### src/rtl/timer_compare_irq.sv
// timer_compare_irq: 64-bit compare against the live count with sticky status, level irq and auto-reload
module timer_compare_irq #(
  parameter logic [63:0] CMP_RST = 64'hFFFF_FFFF_FFFF_FFFF,
  parameter logic [31:0] PER_RST = 32'h0000_0000
) (
  input  logic        clk,
  input  logic        rst_n,
  input  logic [63:0] cnt,
  input  logic        tcmp0_wr_en,
  input  logic        tcmp1_wr_en,
  input  logic        tper_wr_en,
  input  logic        tctl_wr_en,
  input  logic        tisr_wr_en,
  input  logic [31:0] mask,
  input  logic [31:0] wdata_mask,
  output logic [31:0] tcmp0,
  output logic [31:0] tcmp1,
  output logic [31:0] tper,
  output logic        int_en,
  output logic        ar_en,
  output logic        int_st,
  output logic        tim_int
);
  logic        match, match_q, match_rise, reload;
  logic [63:0] cmp_next;
  assign match      = cnt == {tcmp1, tcmp0};
  assign match_rise = match & ~match_q;
  // any SW write to either compare word suppresses the whole reload, so no word is half-advanced
  assign reload     = ar_en & match_rise & ~tcmp0_wr_en & ~tcmp1_wr_en;
  assign cmp_next   = {tcmp1, tcmp0} + {32'h0, tper};
  assign tim_int    = int_en & int_st;
  always_ff @(posedge clk or negedge rst_n)
    if (!rst_n) begin
      {tcmp1, tcmp0} <= CMP_RST;
      tper           <= PER_RST;
      int_en         <= 1'b0;
      ar_en          <= 1'b0;
      int_st         <= 1'b0;
      match_q        <= 1'b0;
    end else begin
      match_q <= match;
      tcmp0   <= tcmp0_wr_en ? (tcmp0 & ~mask) | wdata_mask : reload ? cmp_next[31:0] : tcmp0;
      tcmp1   <= tcmp1_wr_en ? (tcmp1 & ~mask) | wdata_mask : reload ? cmp_next[63:32] : tcmp1;
      tper    <= tper_wr_en ? (tper & ~mask) | wdata_mask : tper;
      int_en  <= tctl_wr_en ? (int_en & ~mask[0]) | wdata_mask[0] : int_en;
      ar_en   <= tctl_wr_en ? (ar_en & ~mask[1]) | wdata_mask[1] : ar_en;
      int_st  <= match_rise ? 1'b1 : (tisr_wr_en & wdata_mask[0]) ? 1'b0 : int_st;
    end
endmodule

### config.mk
export PLATFORM = ihp-sg13g2
export DESIGN_NAME = timer_compare_irq
export DESIGN_NICKNAME = d
export VERILOG_FILES = /design/src/rtl/timer_compare_irq.sv
export SDC_FILE = /design/constraint.sdc
export NUM_CORES = 1
export LEC_CHECK = 0
export BUFFER_PORTS_ARGS = -buffer_cell sg13g2_buf_2
export CORE_UTILIZATION = 55
export DETAILED_ROUTE_END_ITERATION = 16
export GPL_TIMING_DRIVEN = 0
export PLACE_DENSITY = 0.79
export SYNTH_ARGS = -nofsm -noshare
export SYNTH_HDL_FRONTEND = slang
export SYNTH_SLANG_ARGS = --single-unit
### constraint.sdc
create_clock -name clk -period 6.3 [get_ports clk]
set_input_delay 0.63 -clock clk [delete_from_list [all_inputs] [get_ports clk]]
set_output_delay 0.63 -clock clk [all_outputs]
set_load 0.01 [all_outputs]
==> results of run 1 <==
## per-stage QoR
| stage | instance area [um^2] | cells | utilization | setup WS, ns | hold WS, ns |
|---|---|---|---|---|---|
| 3_5_place_dp | 16600 | 1319 | 0.653 | 2.85 | 0.313 |
| 5_1_grt | 17400 | 1348 | 0.685 | 2.91 | 0.346 |
| 3_3_place_gp | 16200 | 1272 | 0.640 | 3.15 | 0.307 |
| 2_1_floorplan | 14100 | 1040 | - | 3.94 | 0.297 |
| 6_report | 17400 | 1348 | 0.685 | 3.07 | 0.317 |
| 4_1_cts | 17400 | 1348 | 0.685 | 3.17 | 0.322 |
## state kept, by name, indices dropped and copies added (netlist names)
signal and flops:
ar_en 1, int_en 1, int_st 1, match_q 1, tcmp0 32, tcmp1 32
tper 32
## cells by family after synthesis
family	Yosys count	synth area share
AND/OR/NAND/NOR	375	0.243
AO/OA/AOI/OAI	241	0.190
buffers and inverters	209	0.101
XOR/XNOR	109	0.112
flip-flops	100	0.347
multiplexers	6	0.00771
## layer usage
metal	global-route usage	routed length [um]	share of wire	vias up
Metal1	-	-	-	4284
Metal3	0.242	20100	0.43	550
Metal4	0.0174	4650	0.10	21
Metal5	0	119	0.0026	-
Metal2	0.389	21500	0.46	4209
## power breakdown
part           switching [uW]  internal, uW
registers                35.2           925
clock network             208           386
logic                     332           225
## how the worst min path moves through the flow
stage	to	slack (ns)	depth (start not counted)
finish	int_en	0.32	2
global route	tcmp1[25]	0.35	1
CTS	int_en	0.32	2
detailed placement	int_en	0.31	2
global placement	int_en	0.31	2
floorplan	tcmp1[25]	0.30	1
## worst min-delay path, cell delays in order, from the launching register on
cell	delay, ns
sg13g2_dfrbpq_1	0.19
sg13g2_a22oi_1	0.07
sg13g2_inv_1	0.03
## cell type report
cell class,count,area share
repair buffers,279,0.141
inverters,120,0.0377
flip-flops and latches,100,0.282
multi-input cells,731,0.449
clock inverters,12,0.00376
clock buffers,17,0.0431
plain buffers,89,0.0442
## cells in the final DEF (no fill, tap or decap)
master	instances
sg13g2_a21o_1	12
sg13g2_a21oi_1	75
sg13g2_a21oi_2	1
sg13g2_a221oi_1	67
sg13g2_a22oi_1	44
sg13g2_and2_1	23
sg13g2_and4_1	3
sg13g2_buf_1	97
sg13g2_buf_16	16
sg13g2_buf_2	263
sg13g2_buf_4	7
sg13g2_buf_8	2
sg13g2_dfrbpq_1	100
sg13g2_inv_1	131
sg13g2_inv_2	1
sg13g2_mux2_1	6
sg13g2_nand2_1	73
sg13g2_nand2b_1	40
sg13g2_nand3_1	21
sg13g2_nand3b_1	10
sg13g2_nand4_1	36
sg13g2_nor2_1	52
sg13g2_nor2_2	1
sg13g2_nor2b_1	37
sg13g2_nor2b_2	3
sg13g2_nor3_1	31
sg13g2_nor3_2	1
sg13g2_nor4_1	19
sg13g2_nor4_2	2
sg13g2_o21ai_1	42
sg13g2_or2_1	10
sg13g2_or3_1	5
sg13g2_or4_1	8
sg13g2_xnor2_1	30
sg13g2_xor2_1	79
## synthesized netlist by cell type (2+ instances only)
cell,instances
sg13g2_nand4_1,36
sg13g2_a21o_1,12
sg13g2_or3_1,5
sg13g2_a21oi_1,75
sg13g2_a221oi_1,67
sg13g2_nor2b_2,3
sg13g2_dfrbpq_1,100
sg13g2_inv_1,119
sg13g2_nor2_1,52
sg13g2_nor4_1,19
sg13g2_buf_1,50
sg13g2_nor2b_1,37
sg13g2_mux2_1,6
sg13g2_xor2_1,79
sg13g2_nand3_1,21
sg13g2_nand2b_1,40
sg13g2_or2_1,10
sg13g2_or4_1,8
sg13g2_a22oi_1,44
sg13g2_xnor2_1,30
sg13g2_buf_4,7
sg13g2_and2_1,23
sg13g2_o21ai_1,42
sg13g2_nand2_1,73
sg13g2_buf_2,31
sg13g2_nor3_1,31
sg13g2_nor4_2,2
sg13g2_nand3b_1,10
sg13g2_and4_1,3
==> impl_results.md, run 1 <==
* Status: complete, but fails checks
* Failing checks: max-fanout violations
* Cell taking the most area after synthesis: sg13g2_dfrbpq_1
* Fraction of layout instances using a drive strength above 1 at 0.220
* Io pins at 235
* Maximum number of pins on one net before global-route repair at 17
* # clock sinks at 100
* Register-to-register path setup slack at 3.17 ns
* Max rail drop VDD at 3.73 mV
* CTS-repair resized insts at 0
* Most used flip-flop cell after synthesis: sg13g2_dfrbpq_1
* Area of the core region at 25400 um^2
* Number of setup violations in the final report at 0
* Critical Path Start: cnt[57]
* Remaining number of nets flagged by the antenna check after routing at 0
* Minimum clock period at 3.23 ns
* Type of the most critical hold path: flip-flop to flip-flop
* Slew Limit Headroom at 0.785
* Multi-input combinational cell area at 7810 um^2
* Htree depth at 4
* Die X at 195 um
* Worst endpoint required time at 6.44 ns
* Post-synth cell types at 34
* DR vias/cell at 6.72
* Area contributors post-synth: sg13g2_dfrbpq_1, sg13g2_xor2_1, sg13g2_a221oi_1, sg13g2_a21oi_1, sg13g2_inv_1
* Total number of yosys warnings at 1
* Clock slew at the register clock pins of the worst setup and hold paths at 0.03 ns
* Total standard cell area after synthesis at 14100 um^2
* Clock tree from TritonCTS: built
* Filler instances at 1332
* Transition time at the pin with the least slew margin at 0.539 ns
* Cells along the critical path: buf_2 > xor2_1 > nand4_1 > nor4_1 > nand4_1 > nor3_1 > and2_1 > buf_2 > buf_2 > buf_1 > buf_1 > buf_1 > nor3_1 > nor4_1
* Final TNS setup at 0 ns
* Detailed-route via count at 9064
* Overall die area at 38100 um^2
* Total power of the final layout at 2110 uW
* Slowest-stage cell, CP: sg13g2_nor3_1
* Register area share after synthesis at 0.347
* Total GRT Usage at 0.158
* Setup repair after global routing missed its margin: false
* Net count after synthesis at 1175
* Crit path to: tcmp1[6]
* Number of design-rule violations left by the first detailed-router iteration at 859
* Crit-path leading delay family: simple AND/OR/NAND/NOR gates
* Layout overhead on the synthesized area at 23.1%
* Max Fclk at 310 MHz
* Flip-flop and latch count after synthesis at 100
* Logic depth of the worst path, buffers included at 14
* Clock insertion delay at the later pin of the skew report at 0.31 ns
* Cell at the root of the clock tree: sg13g2_buf_8
* Number of buffers between clock root and the deepest sink at 2
* Via count of the first global-routing pass at 8727
* DR pass1 iterations at 5
* Worst setup EP type: flip-flop
* Final worst path period share at 0.512
* Register Area at 4900 um^2
* Setup Buffers After CTS at 0
* Crit Path Category: primary input to flip-flop
* Net count, final at 1473
* Average detailed-routed wire length per instance at 34.3 um
* Capturing point of the worst reg2reg path: tcmp1[6]
* Portion of synthesized cell area occupied by the leading cell type at 0.347
* Start of the worst register-to-register path: tcmp0[23]
* Number of buffers inserted by port buffering at 232
* Mean instance size in the synthesized netlist at 13.6 um^2
* Pwr per Cell Area at 121 nW/um^2
* Hold path startpoint: int_en
* Vert. Die Dim at 195 um
* Inserted Clock Buffers at 17
* Starting Density at 0.557
* Number of max-slew violations in the final report at 0
* Maximum cell stage delay along the critical path at 0.45 ns
* Data arrival time of the critical path at 3.37 ns
* Max-cap violation count at 0
* DRC errors left at 0
* Worst Clk Skew at 0.00443 ns
* Site row count at 42
* Initial antenna violation count at 0
* Hold_buf cts at 0
* Total routed wirelength at 46.3 mm
* Total global routing overflow at 0
* Max-fanout violation count at 1
* Number of well taps at 0
* Static leakage power at 0.596 uW
* Endpoints failing hold at 0
* Startpoint types: primary input
* Cell count after synthesis at 1040
* Worst reg-to-reg path cell count at 14
* Antenna cell count at 0
* Worst path buffer plus inverter count at 6
* Biggest fanout along the worst timing path at 8
* Final weighted congestion in routability-driven placement at 0.558
* Wire length of the first global-routing pass at 66.9 mm
* Post-detailed-placement half-perimeter wirelength at 38.1 mm
Power figures use the tool's default switching activity.
==> run 2: changes to the inputs <==
--- a/config.mk
+++ b/config.mk
@@ -5,11 +5,12 @@
 export SDC_FILE = /design/constraint.sdc
 export NUM_CORES = 1
 export LEC_CHECK = 0
+export ABC_AREA = 1
 export BUFFER_PORTS_ARGS = -buffer_cell sg13g2_buf_2
 export CORE_UTILIZATION = 55
 export DETAILED_ROUTE_END_ITERATION = 16
 export GPL_TIMING_DRIVEN = 0
-export PLACE_DENSITY = 0.79
+export PLACE_DENSITY = 0.78
 export SYNTH_ARGS = -nofsm -noshare
 export SYNTH_HDL_FRONTEND = slang
 export SYNTH_SLANG_ARGS = --single-unit
==> constraint.sdc (replaced) <==
create_clock -name clk -period 3.3 [get_ports clk]
set_input_delay 0.33 -clock clk [delete_from_list [all_inputs] [get_ports clk]]
set_output_delay 0.33 -clock clk [all_outputs]
set_load 0.01 [all_outputs]
==> run 2 against run 1 <==
The run still ends with max-fanout violations unresolved; synthesized area up 7.9%; clock skew is 0.00085 ns higher; setup slack got worse by 2.9 ns; largest cell class unchanged; largest power group unchanged; highest routed layer unchanged.
==> impl_results.md, run 2 <==
* Status: complete, but fails checks (unchanged)
* Failing checks: max-fanout violations (unchanged)
* Data arrival time of the critical path at 3.27 ns (was 3.37 ns)
* Post-detailed-placement half-perimeter wirelength at 43.5 mm (was 38.1 mm)
* Via count of the first global-routing pass at 9916 (was 8727)
* Max Fclk at 324 MHz
* Final TNS setup at 0 ns (unchanged)
* Net count, final at 1742 (was 1473)
* Max-cap violation count at 0 (unchanged)
* Total number of yosys warnings at 1 (unchanged)
* Total GRT Usage at 0.169 (was 0.158)
* Leading registers by flop count: tcmp0: 32 flops, tcmp1: 32 flops, tper: 32 flops (unchanged)
* Net count after synthesis at 1442 (was 1175)
* Minimum clock period at 3.08 ns
* Pwr per Cell Area at 246 nW/um^2 (was 121 nW/um^2)
* Post-synth top cells: sg13g2_inv_1, sg13g2_o21ai_1, sg13g2_nand2_1 (was sg13g2_inv_1, sg13g2_dfrbpq_1, sg13g2_xor2_1)
* Die X at 201 um (was 195 um)
* Register-to-register path setup slack at 0.22 ns (was 3.17 ns)
* Layout overhead on the synthesized area at 21.5% (was 23.1%)
* Area of the core region at 27000 um^2 (was 25400 um^2)
* Cell Area, Placed at 17700 um^2 (was 16600 um^2)
* Area contributors post-synth: sg13g2_dfrbpq_1, sg13g2_o21ai_1, sg13g2_inv_1, sg13g2_nand2_1, sg13g2_nor2_1 (was sg13g2_dfrbpq_1, sg13g2_xor2_1, sg13g2_a221oi_1, sg13g2_a21oi_1, sg13g2_inv_1)
* Biggest fanout along the worst timing path at 8 (unchanged)
* Highest-count cells in the layout ignoring fill and taps: sg13g2_buf_2, sg13g2_inv_1, sg13g2_o21ai_1, sg13g2_nand2_1, sg13g2_nor2_1 (was sg13g2_buf_2, sg13g2_inv_1, sg13g2_dfrbpq_1, sg13g2_buf_1, sg13g2_xor2_1)
* Worst endpoint required time at 3.49 ns (was 6.44 ns)
* Total routed wirelength at 52.1 mm (was 46.3 mm)
* Count of cells along the worst hold path at 2 (unchanged)
* Fraction of the mapped netlist area in compound gates at 0.194 (was 0.190)
* Max-fanout violation count at 1 (unchanged)
* Capturing point of the worst reg2reg path: tcmp1[29] (was tcmp1[6])
* Fraction of synthesized area in multiplexers at 0 (was 0.00771)
* Io pins at 235 (unchanged)
* Most numerous cell in the Yosys netlist: sg13g2_inv_1 (unchanged)
* Total standard cell area after synthesis at 15200 um^2 (was 14100 um^2)
* Multi-input combinational cell area at 8600 um^2 (was 7810 um^2)
* Number of max-slew violations in the final report at 0 (unchanged)
* Hold path startpoint: wdata_mask[5] (was int_en)
* Type of the most critical hold path: primary input to flip-flop (was flip-flop to flip-flop)
* WHS Endpoint: tper[5] (was int_en)
* Cell at the root of the clock tree: sg13g2_buf_8 (unchanged)
* Vert. Die Dim at 201 um (was 195 um)
* Main combinational cell family by area after synthesis: simple AND/OR/NAND/NOR gates (unchanged)
* Static leakage power at 0.616 uW (was 0.596 uW)
* Detailed-route via count at 10400 (was 9064)
* Clock share of power at 0.252 (was 0.281)
* Combinational group share of total power at 0.325 (was 0.264)
* Worst setup EP type: flip-flop (unchanged)
* Mean instance size in the synthesized netlist at 11.7 um^2 (was 13.6 um^2)
* Clock tree from TritonCTS: built (unchanged)
* Internal Dissipation at 3100 uW (was 1540 uW)
* Number of design-rule violations left by the first detailed-router iteration at 856 (was 859)
* Worst Clk Skew at 0.00528 ns (was 0.00443 ns)
* Clock insertion delay at the later pin of the skew report at 0.31 ns (about the same)
* Setup Buffers After CTS at 0 (unchanged)
* Most used routing layer in global routing: Metal2 (unchanged)
* Register area share after synthesis at 0.321 (was 0.347)
* Filler instances at 1485 (was 1332)
* Starting Density at 0.565 (was 0.557)
* Max rail drop VDD at 8.98 mV (was 3.73 mV)
* Final non-filler cell area at 18500 um^2 (was 17400 um^2)
* Post-synth cell types at 32 (was 34)
* Switching power summed over all nets at 1450 uW (was 575 uW)
* Final weighted congestion in routability-driven placement at 0.603 (was 0.558)
* Register Area at 4900 um^2 (unchanged)
* Hold_buf cts at 0 (unchanged)
* Portion of synthesized cell area occupied by the leading cell type at 0.321 (was 0.347)
* Slew Limit Headroom at 0.858 (was 0.785)
* Initial antenna violation count at 0 (unchanged)
* Flip-flop and latch count after synthesis at 100 (unchanged)
* Overall die area at 40600 um^2 (was 38100 um^2)
* # clock sinks at 100 (unchanged)
* Inserted Clock Buffers at 17 (unchanged)
* DR pass1 iterations at 5 (unchanged)
* Fraction of Metal4 tracks used by global routing at 0.0229 (was 0.0174)
* Most used flip-flop cell after synthesis: sg13g2_dfrbpq_1 (unchanged)
* Start of the worst register-to-register path: tcmp1[24] (was tcmp0[23])
* Worst setup timing slack at the placement stage at 0.179 ns (was 2.85 ns)
* Number of setup violations in the final report at 0 (unchanged)
* Number of well taps at 0 (unchanged)
* Wire length of the first global-routing pass at 74.2 mm (was 66.9 mm)
* Antenna cell count at 0 (unchanged)
* DR vias/cell at 6.43 (was 6.72)
* Sequential cell fraction of total power at 0.423 (was 0.455)
* Min setup slack post-route at 0.218 ns (was 3.07 ns)
* Crit Path Category: flip-flop to flip-flop (was primary input to flip-flop)
* Startpoint types: flip-flop (was primary input)
* Fraction of layout instances using a drive strength above 1 at 0.187 (was 0.220)
* Simple-gate share of the synthesized area at 0.302 (was 0.243)
* Transition time at the pin with the least slew margin at 0.355 ns (was 0.539 ns)
* Cell taking the most area after synthesis: sg13g2_dfrbpq_1 (unchanged)
* Setup repair after global routing missed its margin: false (unchanged)
* Net Sw Frac at 0.318 (was 0.272)
* Worst hold slack across all endpoints at 0.230 ns (was 0.317 ns)
* Total global routing overflow at 0 (unchanged)
* Average detailed-routed wire length per instance at 32.2 um (was 34.3 um)
* Maximum number of pins on one net before global-route repair at 17 (unchanged)
* Final worst path period share at 0.934
* Cell count after synthesis at 1307 (was 1040)
* Clock slew at the register clock pins of the worst setup and hold paths at 0.03 ns (about the same)
* Most frequent standard cell in the layout excluding fill and tap cells: sg13g2_buf_2 (unchanged)
* Post-synthesis share of cell area spent on xor and xnor gates at 0.0676 (was 0.112)
* Htree depth at 4 (unchanged)
* Remaining number of nets flagged by the antenna check after routing at 0 (unchanged)
* Site row count at 43 (was 42)
* DRC errors left at 0 (unchanged)
* Number of buffers inserted by port buffering at 231 (was 232)
* Global Route Metal2 Usage at 0.393 (was 0.389)
* Metal3 Track Usage GR at 0.273 (was 0.242)
* Worst reg-to-reg path cell count at 18 (was 14)
* Number of buffers between clock root and the deepest sink at 2 (unchanged)
* Endpoints failing hold at 0 (unchanged)
run 2: changes by cell type after synthesis, moves of 24 or more:
cell and change:
sg13g2_o21ai_1 +140, sg13g2_inv_1 +100, sg13g2_nand3_1 +76, sg13g2_nor2_1 +76, sg13g2_nand2_1 +71, sg13g2_a221oi_1 -66, sg13g2_nand2_2 +32, sg13g2_xor2_1 -32
sg13g2_nand2b_1 -24
run 2: kinds of logic (layout without fill, tap and decap cells):
group                     count (synthesis)  in the layout
and+or+nand+nor                         535            535
AOI/OAI and AO/OA                       311            311
buffers and inverters                   290            600
DFF                                     100            100
xor gates and xnor gates                 71             71
run 2: final cells by class:
cell class	count	share of cell area
Timing Repair Buffer	281	0.133
Clock inverter	12	0.00353
Clock buffer	17	0.0405
Multi-Input combinational cell	917	0.464
Inverter	220	0.0647
Buffer	70	0.0298
Sequential cell	100	0.264
run 2: layer usage:
metal	routed length [um]	part of all wire
Metal5	336	0.0065
Metal4	5580	0.11
Metal3	23700	0.45
Metal2	22500	0.43
run 2: power by group through the flow:
stage	clock network [uW]	logic (uW)	registers, uW
after floorplan	0	900	1920
after global placement	0	1390	1930
after detailed placement	0	1430	1930
after CTS	1140	1440	1920
after global routing	1190	1600	1940
final	1150	1480	1920
run 2: per-stage QoR:
stage | utilization | instances | power [uW]
detailed placement | 0.656 | 1588 | 3370
global route | 0.686 | 1617 | 4730
CTS | 0.686 | 1617 | 4510
floorplan | - | 1307 | 2820
global placement | 0.642 | 1538 | 3320
finish | 0.686 | 1617 | 4550
run 2: what timing repair did:
item / 4_1_cts / 5_1_grt
setup endpoints to repair: 0 / 27
hold endpoints to repair: 0 / 0
resized for setup: 0 / 1
run 2: how the worst max path moves through the flow:
stage	slack [ns]	startpoint	endpoint	cells after the start
after CTS	0.24	tcmp1[24]	tcmp1[29]	18
final	0.22	tcmp1[24]	tcmp1[29]	18
after global placement	0.48	cnt[31]	tcmp1[29]	14
after floorplan	0.91	tper[0]	tcmp1[31]	35
after detailed placement	0.18	cnt[31]	tcmp1[29]	17
after global routing	0.06	tcmp1[24]	tcmp1[29]	18
run 2: critical path, stage by stage (launching register included):
cell             delay (ns)
sg13g2_dfrbpq_1        0.17
sg13g2_buf_1           0.20
sg13g2_inv_1           0.22
sg13g2_nand2_1         0.07
sg13g2_nand3_1         0.10
sg13g2_nor4_1          0.17
sg13g2_nand4_1         0.21
sg13g2_nor3_2          0.21
sg13g2_nand4_1         0.12
sg13g2_buf_1           0.13
sg13g2_buf_1           0.21
sg13g2_nand2_1         0.07
sg13g2_buf_1           0.11
sg13g2_buf_1           0.18
sg13g2_inv_1           0.19
sg13g2_buf_1           0.17
sg13g2_buf_1           0.22
sg13g2_a22oi_1         0.14
sg13g2_o21ai_1         0.07
